==> src/rtl/paint_pkg.sv <==
// Shared types and bit positions for the paint command scheduler.
package paint_pkg;

  typedef enum logic [1:0] {
    S_Idle = 2'd0,
    S_Req  = 2'd1,
    S_Gap  = 2'd2
  } state_t;

  localparam int CFG_ENABLE = 0;
  localparam int CFG_FLUSH  = 1;
  localparam int CFG_CLEAR  = 2;

  localparam int ST_BUSY      = 0;
  localparam int ST_FULL      = 1;
  localparam int ST_EMPTY     = 2;
  localparam int ST_OVERFLOW  = 3;
  localparam int ST_TIMEOUT   = 4;
  localparam int ST_COUNT_LSB = 5;

  // The Status count field is only 3 bits wide, so deep FIFOs report 7.
  function automatic logic [2:0] sat_count(input logic [4:0] cnt);
    return (cnt > 5'd7) ? 3'd7 : cnt[2:0];
  endfunction

endpackage

==> src/rtl/paint_fifo.sv <==
// Command FIFO: power-of-two depth, flush has priority over push,
// and a push into a full FIFO is accepted when a pop happens in the same cycle.
module paint_fifo #(
  parameter int DEPTH = 4,
  parameter int WIDTH = 32
) (
  input  logic                     theClock,
  input  logic                     theReset,
  input  logic                     push,
  input  logic [WIDTH-1:0]         wdata,
  input  logic                     pop,
  output logic [WIDTH-1:0]         rdata,
  input  logic                     flush,
  output logic                     full,
  output logic                     empty,
  output logic [$clog2(DEPTH):0]   count
);

  localparam int AW = $clog2(DEPTH);
  localparam int CW = AW + 1;

  logic [WIDTH-1:0] mem [DEPTH];
  logic [AW-1:0]    wr_ptr;
  logic [AW-1:0]    rd_ptr;
  logic             do_push;
  logic             do_pop;

  assign full    = (count == CW'(DEPTH));
  assign empty   = (count == '0);
  assign do_pop  = pop && !empty;
  assign do_push = push && !flush && (!full || do_pop);
  assign rdata   = mem[rd_ptr];

  always_ff @(posedge theClock or negedge theReset) begin
    if (!theReset) begin
      wr_ptr <= '0;
      rd_ptr <= '0;
      count  <= '0;
    end else if (flush) begin
      wr_ptr <= '0;
      rd_ptr <= '0;
      count  <= '0;
    end else begin
      if (do_push) wr_ptr <= wr_ptr + 1'b1;
      if (do_pop)  rd_ptr <= rd_ptr + 1'b1;
      case ({do_push, do_pop})
        2'b10:   count <= count + 1'b1;
        2'b01:   count <= count - 1'b1;
        default: count <= count;
      endcase
    end
  end

  always_ff @(posedge theClock) begin
    if (do_push) mem[wr_ptr] <= wdata;
  end

endmodule

==> src/rtl/paint_scheduler.sv <==
// Queues colour commands and dispatches them one at a time to the painter,
// with an ack timeout and sticky overflow/timeout flags.
//   state  | meaning
//   S_Idle | waiting for enable and a queued command; pops the head on exit
//   S_Req  | paint_req high, counting cycles until paint_ack or timeout
//   S_Gap  | one dead cycle after each transaction
module paint_scheduler
  import paint_pkg::*;
#(
  parameter int DEPTH   = 4,
  parameter int TIMEOUT = 1023
) (
  input  logic        theClock,
  input  logic        theReset,
  input  logic        Trigger,
  input  logic [7:0]  Red,
  input  logic [7:0]  Green,
  input  logic [7:0]  Blue,
  input  logic [7:0]  ImgNum,
  input  logic [7:0]  Config,
  output logic        paint_req,
  output logic [23:0] paint_rgb,
  output logic [7:0]  paint_img,
  input  logic        paint_ack,
  output logic [7:0]  Status
);

  localparam int WW = (TIMEOUT > 1) ? $clog2(TIMEOUT + 1) : 1;

  state_t                 state;
  state_t                 state_nxt;
  logic [WW-1:0]          wait_cnt;
  logic                   overflow_flag;
  logic                   timeout_flag;
  logic                   busy;
  logic                   fifo_pop;
  logic                   timeout_evt;
  logic                   overflow_evt;
  logic                   fifo_full;
  logic                   fifo_empty;
  logic [31:0]            fifo_rdata;
  logic [$clog2(DEPTH):0] fifo_count;
  logic [4:0]             count_ext;
  logic                   enable;
  logic                   unused_cfg;

  assign enable     = Config[CFG_ENABLE];
  assign unused_cfg = ^Config[7:3];
  assign count_ext  = 5'(fifo_count);

  paint_fifo #(.DEPTH(DEPTH), .WIDTH(32)) u_fifo (
    .theClock (theClock),
    .theReset (theReset),
    .push     (Trigger),
    .wdata    ({ImgNum, Red, Green, Blue}),
    .pop      (fifo_pop),
    .rdata    (fifo_rdata),
    .flush    (Config[CFG_FLUSH]),
    .full     (fifo_full),
    .empty    (fifo_empty),
    .count    (fifo_count)
  );

  always_ff @(posedge theClock or negedge theReset) begin
    if (!theReset) state <= S_Idle;
    else           state <= state_nxt;
  end

  always_comb begin
    state_nxt = state;
    case (state)
      S_Idle: if (enable && !fifo_empty) state_nxt = S_Req;
      S_Req:  if (paint_ack || (wait_cnt == WW'(TIMEOUT))) state_nxt = S_Gap;
      S_Gap:  state_nxt = S_Idle;
      default: state_nxt = S_Idle;
    endcase
  end

  always_comb begin
    paint_req    = (state == S_Req);
    busy         = (state == S_Req) || (state == S_Gap);
    fifo_pop     = (state == S_Idle) && enable && !fifo_empty;
    // ack in the expiry cycle counts as success
    timeout_evt  = (state == S_Req) && !paint_ack && (wait_cnt == WW'(TIMEOUT));
    overflow_evt = Trigger && fifo_full && !fifo_pop;
  end

  always_ff @(posedge theClock or negedge theReset) begin
    if (!theReset) begin
      wait_cnt  <= '0;
      paint_rgb <= '0;
      paint_img <= '0;
    end else begin
      if (state == S_Req && state_nxt == S_Req) wait_cnt <= wait_cnt + 1'b1;
      else                                       wait_cnt <= '0;
      if (fifo_pop) begin
        paint_rgb <= fifo_rdata[23:0];
        paint_img <= fifo_rdata[31:24];
      end
    end
  end

  // Sticky flags: a set event outranks a clear in the same cycle.
  always_ff @(posedge theClock or negedge theReset) begin
    if (!theReset) begin
      overflow_flag <= 1'b0;
      timeout_flag  <= 1'b0;
    end else begin
      if (overflow_evt)            overflow_flag <= 1'b1;
      else if (Config[CFG_CLEAR])  overflow_flag <= 1'b0;
      if (timeout_evt)             timeout_flag  <= 1'b1;
      else if (Config[CFG_CLEAR])  timeout_flag  <= 1'b0;
    end
  end

  always_comb begin
    Status                       = '0;
    Status[ST_BUSY]              = busy;
    Status[ST_FULL]              = fifo_full;
    Status[ST_EMPTY]             = fifo_empty;
    Status[ST_OVERFLOW]          = overflow_flag;
    Status[ST_TIMEOUT]           = timeout_flag;
    Status[ST_COUNT_LSB +: 3]    = sat_count(count_ext);
  end

endmodule

==> config.mk <==
export PLATFORM = asap7
export DESIGN_NAME = paint_scheduler
export DESIGN_NICKNAME = d
export VERILOG_FILES = /design/src/rtl/paint_pkg.sv /design/src/rtl/paint_fifo.sv /design/src/rtl/paint_scheduler.sv
export SDC_FILE = /design/constraint.sdc
export NUM_CORES = 1
export LEC_CHECK = 0
export BUFFER_PORTS_ARGS = -buffer_cell BUFx2_ASAP7_75t_R
export CAP_MARGIN = 20
export CORE_MARGIN = 1
export CORE_UTILIZATION = 35
export CORNER = BC
export DETAILED_ROUTE_END_ITERATION = 12
export GPL_ROUTABILITY_DRIVEN = 0
export PLACE_DENSITY = 0.67
export SKIP_LAST_GASP = 1
export SLEW_MARGIN = 20
export SYNTH_ARGS = -nofsm -noshare
export SYNTH_HDL_FRONTEND = slang
export SYNTH_HIERARCHICAL = 1
export SYNTH_MINIMUM_KEEP_SIZE = 0
export SYNTH_SLANG_ARGS = --single-unit
==> constraint.sdc <==
# times in ps, capacitances in fF
create_clock -name theClock -period 250 [get_ports theClock]
set_input_delay 12.5 -clock theClock [delete_from_list [all_inputs] [get_ports theClock]]
set_output_delay 12.5 -clock theClock [all_outputs]
set_load 0.5 [all_outputs]
## Word-level counts from Yosys, hierarchy flattened

Memories as Yosys holds them, arrays and structs flattened. A register that Yosys moved wholly into a read port is not among the register bits.
Cells that the tools add are included.

- $lt $le $gt $ge: 1
- Equal/unequal tests: 7
- $add $sub $neg: 5
- Multiplexer cells: 16
- Reduce and logical (&&, ||, !) cells: 27

Operators by type and width:

| cell | count |
|---|---|
| 2-to-1 mux 2 bit | 6 |
| logical AND 1 bit | 11 |
| adder 10 x 1 -> 10 bit (second input constant) | 1 |
| equality test 10 bit (second input constant) | 1 |
| 2-to-1 mux 10 bit | 1 |
| nonzero test 2 bit | 4 |
| equality test 2 x 1 -> 1 bit (second input constant) | 3 |
| logical NOT 1 bit | 6 |
| 2-to-1 mux 3 bit | 2 |
| one-hot mux 3 bit (2 select lines) | 1 |
| 2-to-1 mux 1 bit | 5 |
| adder 2 x 1 -> 2 bit (second input constant) | 2 |
| equality test 2 bit (second input constant) | 2 |
| one-hot mux 2 bit (2 select lines) | 1 |
| adder 3 x 1 -> 3 bit (second input constant) | 1 |
| equality test 3 bit (second input constant) | 1 |
| greater-than comparator 3 bit (second input constant) | 1 |
| logical NOT 3 bit | 1 |
| logical OR 1 bit | 3 |
| nonzero test 3 bit | 1 |
| subtractor 3 x 1 -> 3 bit (second input constant) | 1 |
| logical NOT 2 bit | 1 |

- Memories kept: 1
- Input port bits: 44
- Bits in registers: 21
- Bits in writable memories: 128

Memory list:

| name | depth | width | rd ports | clocked after memory_dff | wr ports | RTL line | RTL |
|---|---|---|---|---|---|---|---|
| u_fifo.mem | 4 | 32 | 1 | 1 | 1 | paint_fifo.sv:22 | `logic [WIDTH-1:0] mem [DEPTH];` |

## Longest topological paths before layout

Gate-level depths: netlist of run 1.

- Depth after elaboration: 9
- Gate-level depth with buffers: 11
- Gate-level depth less buffers: 7

## Hierarchy

Netlist of run 1, hierarchy kept.

Modules (own cells, without submodules):

| module | cells an instance | times used | area an instance (um2) |
|---|---|---|---|
| paint_fifo | 801 | 1 | 95.324 |
| paint_scheduler | 215 | 1 | 31.974 |

## Least setup slack after synthesis of run 1

OpenSTA, ideal clock, no wires.

- Path type: register to register
- From: reg u_fifo.count[2]
- To: mem u_fifo.mem[1][23]
- Cell stages (with the launch flop): 12
- Path slack: -35.9 ps
- Clock period less this slack: 285.9 ps
- Path buffers: 4
- Data required time: 235.0 ps
- Library setup time: 15.0 ps
- Data arrival time: 270.8 ps
- Cells stage by stage: DFFASRHQNx1 BUFx4f AND3x1 BUFx2 OR4x1 INVx1 NOR2x2 AOI211x1 BUFx6f BUFx4f AND4x1 AO21x2

- Word-level cells in the longest chain between the ends: 8
- Elaborated cells between the ends (all ways): 10
- Those cells by class: 1 x eq/ne; 2 x mux; 7 x reduce/logical

RTL lines:

| element | RTL line | RTL |
|---|---|---|
| start, declared | paint_fifo.sv:16 | `output logic [$clog2(DEPTH):0] count` |
| start signal, assigned | paint_fifo.sv:47 | `2'b10: count <= count + 1'b1;` |
| start signal, assigned | paint_fifo.sv:48 | `2'b01: count <= count - 1'b1;` |
| start signal, assigned | paint_fifo.sv:49 | `default: count <= count;` |
| logical NOT 3 bit | paint_fifo.sv:29 | `assign empty = (count == '0);` |
| net fifo_empty | paint_scheduler.sv:40 | `logic fifo_empty;` |
| logical NOT 1 bit | paint_scheduler.sv:82 | `fifo_pop = (state == S_Idle) && enable && !fifo_empty;` |
| logical AND 1 bit | paint_scheduler.sv:82 |  |
| net fifo_pop | paint_scheduler.sv:36 | `logic fifo_pop;` |
| logical AND 1 bit | paint_fifo.sv:30 | `assign do_pop = pop && !empty;` |
| logical OR 1 bit | paint_fifo.sv:31 | `assign do_push = push && !flush && (!full \|\| do_pop);` |
| logical AND 1 bit | paint_fifo.sv:31 |  |
| 2-to-1 mux 1 bit | paint_fifo.sv:55 | `if (do_push) mem[wr_ptr] <= wdata;` |
| 2-to-1 mux 1 bit (implied by the code) | paint_fifo.sv:55 |  |
| end, declared | paint_fifo.sv:22 |  |

The timed path passes the listed nets, and every way through them passes these cells.

## Final worst setup path of run 1

- From: reg u_fifo.count[0]
- To: mem u_fifo.mem[0][16]

- Word-level cells in the longest chain between the ends: 8
- Elaborated cells between the ends (all ways): 10
- Those cells by class: 1 x eq/ne; 2 x mux; 7 x reduce/logical

RTL lines:

| element | RTL line |
|---|---|
| logical NOT 3 bit | paint_fifo.sv:29 |
| logical NOT 1 bit | paint_scheduler.sv:82 |
| logical AND 1 bit | paint_scheduler.sv:82 |
| net fifo_pop | paint_scheduler.sv:36 |
| logical AND 1 bit | paint_fifo.sv:30 |
| logical OR 1 bit | paint_fifo.sv:31 |
| logical AND 1 bit | paint_fifo.sv:31 |
| 2-to-1 mux 1 bit | paint_fifo.sv:55 |
| 2-to-1 mux 1 bit (implied by the code) | paint_fifo.sv:55 |

The timed path passes the listed nets, and every way through them passes these cells.

==> results of run 1 <==
==> through the flow <==
step	worst slack [ps]	std cells	util (%)	power, mW	area [um2]
floorplan	-20.1	1067	-	2.39	130
global placement	20.1	1228	37.9	2.59	136
detailed placement	19.4	1228	37.9	2.60	136
CTS	16.4	1404	42.7	3.63	153
global route	4.62	1405	42.7	3.72	154
finish	11.2	1405	42.7	3.62	154
==> path summary, 6_finish.rpt <==
kind	to	slack [ps]	cells after the start
worst max-delay path	u_fifo/mem[0][16]	11	10
worst min-delay path	u_fifo/mem[0][3]	2	5
worst max register to register	u_fifo/mem[0][16]	11	10
worst min register to register	u_fifo/mem[0][13]	45	2
max in group asynchronous	state[0]	197	7
min in group asynchronous	paint_img[5]	10	6
==> layout by cell type, fill, tap and decap left out, drive strengths merged, types with 36 or more instances in the layout <==
| master | netlist | layout |
|---|---|---|
| TIEHI | 2 | 53 |
| OA21 | 36 | 36 |
| NAND2 | 36 | 36 |
| DFFASRHQN | 53 | 53 |
| AND4 | 98 | 98 |
| OR4 | 37 | 37 |
| DFFHQN | 128 | 128 |
| BUF | 99 | 285 |
| AO21 | 193 | 193 |
| INV | 178 | 185 |
==> Yosys cell counts <==
library cell,number
BUFx2,91
AND3x1,13
NAND2x1,36
OA31x2,1
OAI21x1,7
NOR2x2,1
NOR2x1,33
OR2x4,1
DFFASRHQNx1,53
BUFx4f,2
BUFx6f,2
INVx1,178
TIEHIx1,2
AND5x1,30
XOR2x2,2
OR3x1,14
OR3x2,1
DFFHQNx1,128
AO21x1,182
XNOR2x2,1
AO32x1,2
OR2x2,1
AND4x2,1
OR5x1,3
AOI211x1,1
AO211x2,1
OR3x4,1
OR4x1,36
OA211x2,35
AOI21x1,2
NOR3x1,2
AO21x2,11
AND2x2,4
AND4x1,97
BUFx3,4
OA21x2,36
OR4x2,1
==> cell type report <==
class                           count  area (um2)  area share, %
Tie cell                           53        2.32           1.51
Clock buffer                       20        4.32           2.81
Multi-Input combinational cell    556        54.5           35.5
Inverter                          178        7.80           5.08
Clock inverter                     12        2.35           1.53
Timing Repair Buffer              265        20.7           13.5
Tap cell                          140        4.08           2.66
Sequential cell                   181        57.4           37.4
==> flip-flops by register name, summed over array words and instances, names as in the netlist, 2 cells and up <==
register,cells
state,2
u_fifo/mem,128
paint_rgb,24
wait_cnt,10
u_fifo/count,3
u_fifo/wr_ptr,2
u_fifo/rd_ptr,2
paint_img,8
==> cells by family (layout without fill, tap and decap cells) <==
family / after synthesis / in the layout / synth area share (%)
other: 2 / 53 / 0.0687
AO/OA/AOI/OAI: 278 / 278 / 21.0
flip-flops: 181 / 181 / 45.1
buffers and inverters: 277 / 475 / 12.0
XOR/XNOR: 3 / 3 / 0.378
AND/OR/NAND/NOR: 275 / 275 / 21.5
==> timing repair <==
item / 4_1_cts / 5_1_grt
setup endpoints to repair: 0 / 0
hold endpoints to repair: 208 / 1
hold buffers: 144 / 1
==> tightest hold or removal path, cell delays in order <==
cell    delay (ps)
BUFx2           11
BUFx2           12
BUFx2           15
AND4x1          13
AO21x1          12
==> power groups by stage <==
stage	registers, mW	clock network, mW	logic [mW]
2_1_floorplan	1.69	0	0.701
3_3_place_gp	1.69	0	0.901
3_5_place_dp	1.70	0	0.907
4_1_cts	1.66	1.01	0.957
5_1_grt	1.68	1.04	1.01
6_report	1.66	0.999	0.956
==> per-layer routing <==
| metal | GRT usage [%] | share of wire (%) | up-vias |
|---|---|---|---|
| M1 | - | - | 3919 |
| M2 | 19.1 | 41 | 5358 |
| M3 | 15.1 | 48 | 531 |
| M4 | 1.84 | 9.2 | 68 |
| M5 | 1.62 | 1.7 | 0 |
| M6 | 0 | 0 | 0 |
| M7 | 0 | 0 | - |
==> results.sh, run 1 <==
export IMPL_tritoncts="done"
export IMPL_syn_area_per_cell_um2=0.125
export IMPL_rsz0062_at_grt="no"
export IMPL_synth_area_top_cells="DFFHQNx1 (29%), DFFASRHQNx1 (16%), AO21x1 (13%), AND4x1 (7.8%), INVx1 (6.1%)"
export IMPL_drt_m2_wl_um=1160
export IMPL_clock_path_buffers=2
export IMPL_drv_slew=0
export IMPL_fin_crit_sh_pct=95.5
export IMPL_clk_pin_slew_worst_paths_ps=14
export IMPL_critical_path_class="flip-flop to flip-flop"
export IMPL_status="complete, no violations"
export IMPL_detail_route_antenna_nets=0
export IMPL_synth_cell_types=37
export IMPL_dr_wl_m4_um=259
export IMPL_cts_setup_buffers=0
export IMPL_h_tree_depth=4
export IMPL_fmax_ghz=4.19
export IMPL_vias=9876
export IMPL_leakage_nw=85.7
export IMPL_worstPathMaxFanout=29
export IMPL_grt_usage_pct=7.72
export IMPL_yosysSeqAreaShare_pct=45.1
export IMPL_dp_hpwl_um=1820
export IMPL_hp_class="input port to flip-flop"
export IMPL_fin_skew_ps=4.71
export IMPL_antenna_cells=0
export IMPL_die_area_um2=444
export IMPL_path_buf_inv=4
export IMPL_yosys_area_top_type="DFFHQNx1"
export IMPL_fin_nets=1296
export IMPL_cts_sinks=181
export IMPL_switching_power_mw=1.06
export IMPL_totalWireLength_um=2820
export IMPL_area_growth_pct=20.6
export IMPL_pwr_density_cell_nw_per_um2=23600
export IMPL_power_frac_comb_pct=26.4
export IMPL_worstPathCellList="AND3x1 -> OR4x1 -> INVx2 -> NOR2x2 -> AOI211x1 -> BUFx6f -> BUFx6f -> AND4x1 -> BUFx2 -> AO21x1"
export IMPL_route_detailed_drc=0
export IMPL_yosysWarnings=33
export IMPL_fillCellCount=1810
export IMPL_crit_family="simple AND/OR/NAND/NOR gates"
export IMPL_wl_m3_um=1340
export IMPL_clk_latency_ps=65
export IMPL_startpoint_type="flip-flop"
export IMPL_die_w_um=21.1
export IMPL_fin_setup_tns_ps=0
export IMPL_cp_end_kind="flip-flop"
export IMPL_slew_headroom_pct=70.1
export IMPL_slowest_delay_ps=44
export IMPL_power_frac_clock_pct=27.6
export IMPL_intPower_mw=2.56
export IMPL_rows=70
export IMPL_drt_iter0_drc=207
export IMPL_arrival_ps=294
export IMPL_cts_root_buf="BUFx4"
export IMPL_cts_resized=0
export IMPL_holdCritStartpoint="Blue[3]"
export IMPL_coreArea_um2=359
export IMPL_routed_via_density=7.03
export IMPL_synth_top_cell_area_share_pct=29.3
export IMPL_first_global_vias=8668
export IMPL_ios=85
export IMPL_synthCells=1016
export IMPL_crit_path_start="u_fifo/count[0]"
export IMPL_worstPathRequired_ps=305
export IMPL_cts_inserted_buffers=17
export IMPL_grt_max_degree=80
export IMPL_drive_above_1_share_pct=31.5
export IMPL_holdWs_ps=1.58
export IMPL_grt_overflow_total=0
export IMPL_switching_share_pct=29.3
export IMPL_die_y_um=21.1
export IMPL_setup_violations=0
export IMPL_io_buffers=79
export IMPL_hold_viol_final=0
export IMPL_ys_ff_latch=181
export IMPL_r2r_start="u_fifo/count[0]"
export IMPL_drv_cap=0
export IMPL_max_vdd_ir_drop_mv=7.35
export IMPL_period_needed_ps=239
export IMPL_wl_per_cell_um=2.00
export IMPL_dr_pass1_iters=4
export IMPL_p_seq_share_pct=46.0
export IMPL_worst_slew_pin_transition_ps=95.5
export IMPL_cp_slowest_cell="DFFASRHQNx1"
export IMPL_synth_area_um2=127
export IMPL_start_util_pct=35.4
export IMPL_grt_first_pass_wirelength_um=4400
export IMPL_cpMostUsedCell="BUFx6f"
Note: power is estimated with default switching activity, not from simulation.
==> inputs of run 2 (changes only) <==
Settings changed: CTS_BUF_LIST set to BUFx8_ASAP7_75t_R.
==> run 2 against run 1 <==
Compared with the run above:
- die area did not move
- worst setup slack improved by 8.0 ps
- critical endpoint is now u_fifo/mem[3][26]
- sequential power barely moved
- sequential share of layout area rose by 1.7 points
- clock power fell by 19%
- largest power group unchanged
- cell area fell by 4.4%
- first-iteration DRC count rose by 0.97%
- maximum frequency rose by 3.5%
- clock skew fell by 0.51 ps
- non-clock buffer count fell by 77
- critical path depth fell by 1
==> results.sh, run 2 (synthesized netlist as in run 1, its figures left out) <==
export IMPL_status="complete, no violations"
export IMPL_reg2reg_setup_slack_ps=19
export IMPL_grt_max_degree=80
export IMPL_power_frac_comb_pct=27.4
export IMPL_vias=9473
export IMPL_fin_nets=1219
export IMPL_worst_slew_pin_transition_ps=97.6
export IMPL_layout_commonest_cell="AO21x1"
export IMPL_drive_above_1_share_pct=26.9
export IMPL_start_util_pct=35.4
export IMPL_h_tree_depth=4
export IMPL_tritoncts="done"
export IMPL_cts_sinks=181
export IMPL_grt_usage_pct=7.60
export IMPL_worstReg2RegEnd="u_fifo/mem[3][26]"
export IMPL_ios=85
export IMPL_reg_top3="u_fifo/mem x128, paint_rgb x24, wait_cnt x10"
export IMPL_cts_resized=0
export IMPL_rows=70
export IMPL_critPathCapture="u_fifo/mem[3][26]"
export IMPL_drt_iter0_drc=209
export IMPL_setup_violations=0
export IMPL_area_growth_pct=15.3
export IMPL_period_needed_ps=231
export IMPL_cts_setup_buffers=0
export IMPL_fmax_ghz=4.33
export IMPL_routed_via_density=7.13
export IMPL_largest_reg_flops=128
export IMPL_p_seq_share_pct=48.8
export IMPL_switching_share_pct=30.5
export IMPL_clk_latency_ps=50
export IMPL_crit_path_start="u_fifo/count[0]"
export IMPL_drv_slew=0
export IMPL_wl_per_cell_um=2.08
export IMPL_totalWireLength_um=2770
export IMPL_critical_path_class="flip-flop to flip-flop"
export IMPL_rsz0062_at_grt="no"
export IMPL_worstPathMaxFanout=21
export IMPL_finalWorstSetupSlack_ps=19.2
export IMPL_max_vdd_ir_drop_mv=6.83
export IMPL_reg2reg_depth=9
export IMPL_intPower_mw=2.36
export IMPL_first_global_vias=8256
export IMPL_postCtsHoldBufs=62
export IMPL_io_buffers=79
export IMPL_clock_path_buffers=2
export IMPL_switching_power_mw=1.04
export IMPL_cts_root_buf="BUFx8"
export IMPL_cts_inserted_buffers=17
export IMPL_drv_cap=0
export IMPL_dp_hpwl_um=1820
export IMPL_pwr_density_cell_nw_per_um2=23200
export IMPL_grt_overflow_total=0
export IMPL_r2r_start="u_fifo/count[0]"
export IMPL_die_area_um2=444
export IMPL_route_detailed_drc=0
export IMPL_antenna_cells=0
export IMPL_slew_headroom_pct=69.5
export IMPL_final_cell_mix="AO21x1 (182), INVx1 (178), BUFx2 (147)"
export IMPL_detail_route_antenna_nets=0
export IMPL_leakage_nw=80.3
export IMPL_preCtsSetupSlack_ps=19.4
export IMPL_startpoint_type="flip-flop"
export IMPL_dr_pass1_iters=4
export IMPL_fin_skew_ps=4.20
export IMPL_clk_pin_slew_worst_paths_ps=17
export IMPL_die_y_um=21.1
export IMPL_coreArea_um2=359
export IMPL_final_core_util_pct=40.9
export IMPL_fin_crit_sh_pct=92.3
export IMPL_hold_viol_final=0
export IMPL_worstPathRequired_ps=291
export IMPL_grt_first_pass_wirelength_um=4310
export IMPL_cp_end_kind="flip-flop"
export IMPL_die_w_um=21.1
export IMPL_regMostFlops="u_fifo/mem"
export IMPL_hp_class="input port to flip-flop"
export IMPL_arrival_ps=272
export IMPL_power_frac_clock_pct=23.7
## run 2: changes by cell type in the layout (fill, tap and decap cells not counted), sizes merged
cell  previous run  this run
BUF            285       205
INV            185       188
## run 2: routing by layer
layer	routed length [um]	share of wire (%)	vias to the layer above	GRT usage [%]
M5	51	1.8	0	1.65
M1	-	-	3765	-
M6	0	0	0	0
M2	1170	42	5128	18.9
M7	0	0	-	0
M4	260	9.4	66	2.04
M3	1290	47	514	14.6
## run 2: final cells by class
class                           instances  area (um2)
Sequential cell                       181        57.4
Multi-Input combinational cell        556        54.5
Timing Repair Buffer                  188        15.1
Clock inverter                         15        2.57
Clock buffer                           17        2.97
Tie cell                               53        2.32
Inverter                              178        7.80
Tap cell                              140        4.08
Fill cell                            1799         212
## run 2: worst min path at each step
stage	startpoint	end	slack [ps]	depth (start not counted)
floorplan	theReset	overflow_flag	-4	0
global placement	theReset	wait_cnt[2]	20	1
detailed placement	theReset	wait_cnt[2]	20	1
CTS	Green[3]	u_fifo/mem[0][11]	0.04	4
global route	Red[2]	u_fifo/mem[0][18]	0.04	4
finish	Red[2]	u_fifo/mem[0][18]	1	4
## run 2: through the flow
step | TNS [ps] | hold slack, ps | instance area (um2) | power, mW | instances
2_1_floorplan | -1790 | -4.40 | 130 | 2.39 | 1067
3_3_place_gp | 0 | 20.1 | 136 | 2.59 | 1228
3_5_place_dp | 0 | 20.4 | 136 | 2.60 | 1228
4_1_cts | 0 | 0.0404 | 146 | 3.41 | 1322
5_1_grt | 0 | 0.0370 | 147 | 3.51 | 1328
6_report | 0 | 1.33 | 147 | 3.40 | 1328
## run 2: worst max-delay path: stages (launching register included)
cell and delay, ps:
DFFASRHQNx1 44, AND3x1 18, OR4x1 30, INVx2 11, NOR2x2 9, AOI211x1 19
BUFx6f 21, AND3x2 24, BUFx6f 20, OA21x2 19
## run 2: power by group through the flow
| stage | clock (mW) | sequential, mW | combinational (mW) |
|---|---|---|---|
| 6_report | 0.808 | 1.66 | 0.933 |
| 5_1_grt | 0.845 | 1.67 | 0.988 |
| 4_1_cts | 0.815 | 1.66 | 0.935 |
| 3_5_place_dp | 0 | 1.70 | 0.907 |
| 3_3_place_gp | 0 | 1.69 | 0.901 |
| 2_1_floorplan | 0 | 1.69 | 0.701 |
==> inputs of run 3 (changes only) <==
Settings changed: CORE_UTILIZATION 35 to 56, PLACE_DENSITY 0.67 to 0.92.
==> run 3 against run 2 <==
Compared with the run above:
- combinational power about the same
- clock power down 2.8%
- sequential power about the same
- sequential cell count unchanged
- worst setup slack worse by 6.6 ps
- clock skew up 0.12 ps
- register-to-register slack worse by 7 ps
==> results.sh, run 3 (synthesized netlist as in run 1, its figures left out) <==
export IMPL_layout_commonest_cell="AO21x1"
export IMPL_tritoncts="done"
export IMPL_dr_pass1_iters=4
export IMPL_finalNonFillerCells=1284
export IMPL_hold_viol_final=0
export IMPL_h_tree_depth=4
export IMPL_total_power_mw=3.38
export IMPL_grt_first_pass_wirelength_um=4130
export IMPL_routed_via_density=7.56
export IMPL_critical_path_class="flip-flop to flip-flop"
export IMPL_coreArea_um2=223
export IMPL_fmax_ghz=4.21
export IMPL_cts_root_buf="BUFx8"
export IMPL_grt_usage_pct=10.9
export IMPL_fin_skew_ps=4.32
export IMPL_die_y_um=17.1
export IMPL_period_needed_ps=237
export IMPL_detail_route_antenna_nets=0
export IMPL_finalWorstSetupSlack_ps=12.6
export IMPL_cts_inserted_buffers=17
export IMPL_fin_nets=1205
export IMPL_first_global_vias=8635
export IMPL_drv_slew=0
export IMPL_worst_slew_pin_transition_ps=174
export IMPL_die_area_um2=292
export IMPL_drv_cap=0
export IMPL_cts_sinks=181
export IMPL_dp_hpwl_um=1660
export IMPL_area_growth_pct=13.0
export IMPL_setup_violations=0
export IMPL_vias=9708
export IMPL_leakage_nw=79.3
export IMPL_reg_top3="u_fifo/mem x128, paint_rgb x24, wait_cnt x10"
export IMPL_wl_per_cell_um=2.01
export IMPL_grt_overflow_total=0
export IMPL_rsz0062_at_grt="no"
export IMPL_worstPathMaxFanout=29
export IMPL_clk_pin_slew_worst_paths_ps=16
export IMPL_cp_end_kind="flip-flop"
export IMPL_totalWireLength_um=2580
export IMPL_preCtsSetupSlack_ps=16.6
export IMPL_drt_iter0_drc=259
export IMPL_place_area_um2=135
export IMPL_antenna_cells=0
export IMPL_drive_above_1_share_pct=26.1
export IMPL_worstPathRequired_ps=295
export IMPL_io_buffers=79
export IMPL_regMostFlops="u_fifo/mem"
export IMPL_arrival_ps=283
export IMPL_final_cell_mix="AO21x1 (182), INVx1 (178), BUFx2 (138)"
export IMPL_clock_path_buffers=2
export IMPL_route_detailed_drc=0
export IMPL_start_util_pct=57.1
export IMPL_hp_class="input port to flip-flop"
export IMPL_fin_crit_sh_pct=95.0
export IMPL_rows=55
export IMPL_die_w_um=17.1
export IMPL_pwr_density_cell_nw_per_um2=23500
export IMPL_max_vdd_ir_drop_mv=8.04
export IMPL_dp_cells=1193
export IMPL_final_core_util_pct=64.5
export IMPL_clk_latency_ps=50
export IMPL_startpoint_type="flip-flop"
export IMPL_final_area_um2=144
export IMPL_cts_resized=0
export IMPL_largest_reg_flops=128
export IMPL_ios=85
export IMPL_slew_headroom_pct=45.5
export IMPL_grt_max_degree=99
export IMPL_status="complete, no violations"
-- run 3: routing by layer --
layer,global-route usage (%),up-vias,routed length (um),share of wire [%]
M6,0,0,0,0
M7,0,-,0,0
M2,26.5,5066,902,35
M3,21.4,834,1230,48
M1,-,3737,-,-
M4,2.77,69,379,15
M5,2.57,2,60,2.3
-- run 3: final timing paths --
check | start | end | slack (ps) | cells after the start
worst min-delay path | Red[2] | u_fifo/mem[0][18] | 2 | 4
worst max register to register | u_fifo/count[0] | u_fifo/mem[3][5] | 13 | 8
worst min register to register | u_fifo/mem[0][25] | u_fifo/mem[0][25] | 45 | 2
worst max-delay path | u_fifo/count[0] | u_fifo/mem[3][5] | 13 | 8
max in group asynchronous | theReset | paint_rgb[8] | 207 | 2
min in group asynchronous | theReset | wait_cnt[4] | 4 | 2
-- run 3: worst max-delay path: stages, from the launching register on --
cell and delay [ps]:
DFFASRHQNx1 44, AND3x1 18, OR4x1 30, INVx2 11, NOR2x2 9, AO211x2 27
BUFx3 34, OR4x1 33, OA21x2 14
-- run 3: through the flow --
stage          hold WS, ps  TNS (ps)
2_1_floorplan        -4.40     -1790
3_3_place_gp          28.5         0
3_5_place_dp          28.4         0
4_1_cts             0.0236         0
5_1_grt              0.468         0
6_report              1.72         0
-- run 3: where the power goes --
| part | leakage, nW | internal, mW | switching, mW | total (mW) |
|---|---|---|---|---|
| combinational | 49.6 | 0.479 | 0.451 | 0.930 |
| clock | 3.68 | 0.360 | 0.425 | 0.785 |
| sequential | 26.0 | 1.53 | 0.141 | 1.67 |
| total | 79.3 | 2.36 | 1.02 | 3.38 |
-- run 3: layout make-up --
class                   instances  area (um2)
fillers                      1045        79.1
flip-flops and latches        181        57.4
multi-input cells             556        54.5
repair buffers                174        13.9
inverters                     178        7.80
well taps                     110        3.21
clock buffers                  18        3.15
tie cells                      53        2.32
clock inverters                14        1.46
-- run 3: repair_timing --
item,CTS,global route
endpoints found under the setup margin,0,0
setup buffers,0,0
endpoints found under the hold margin,155,1
hold buffers,58,1
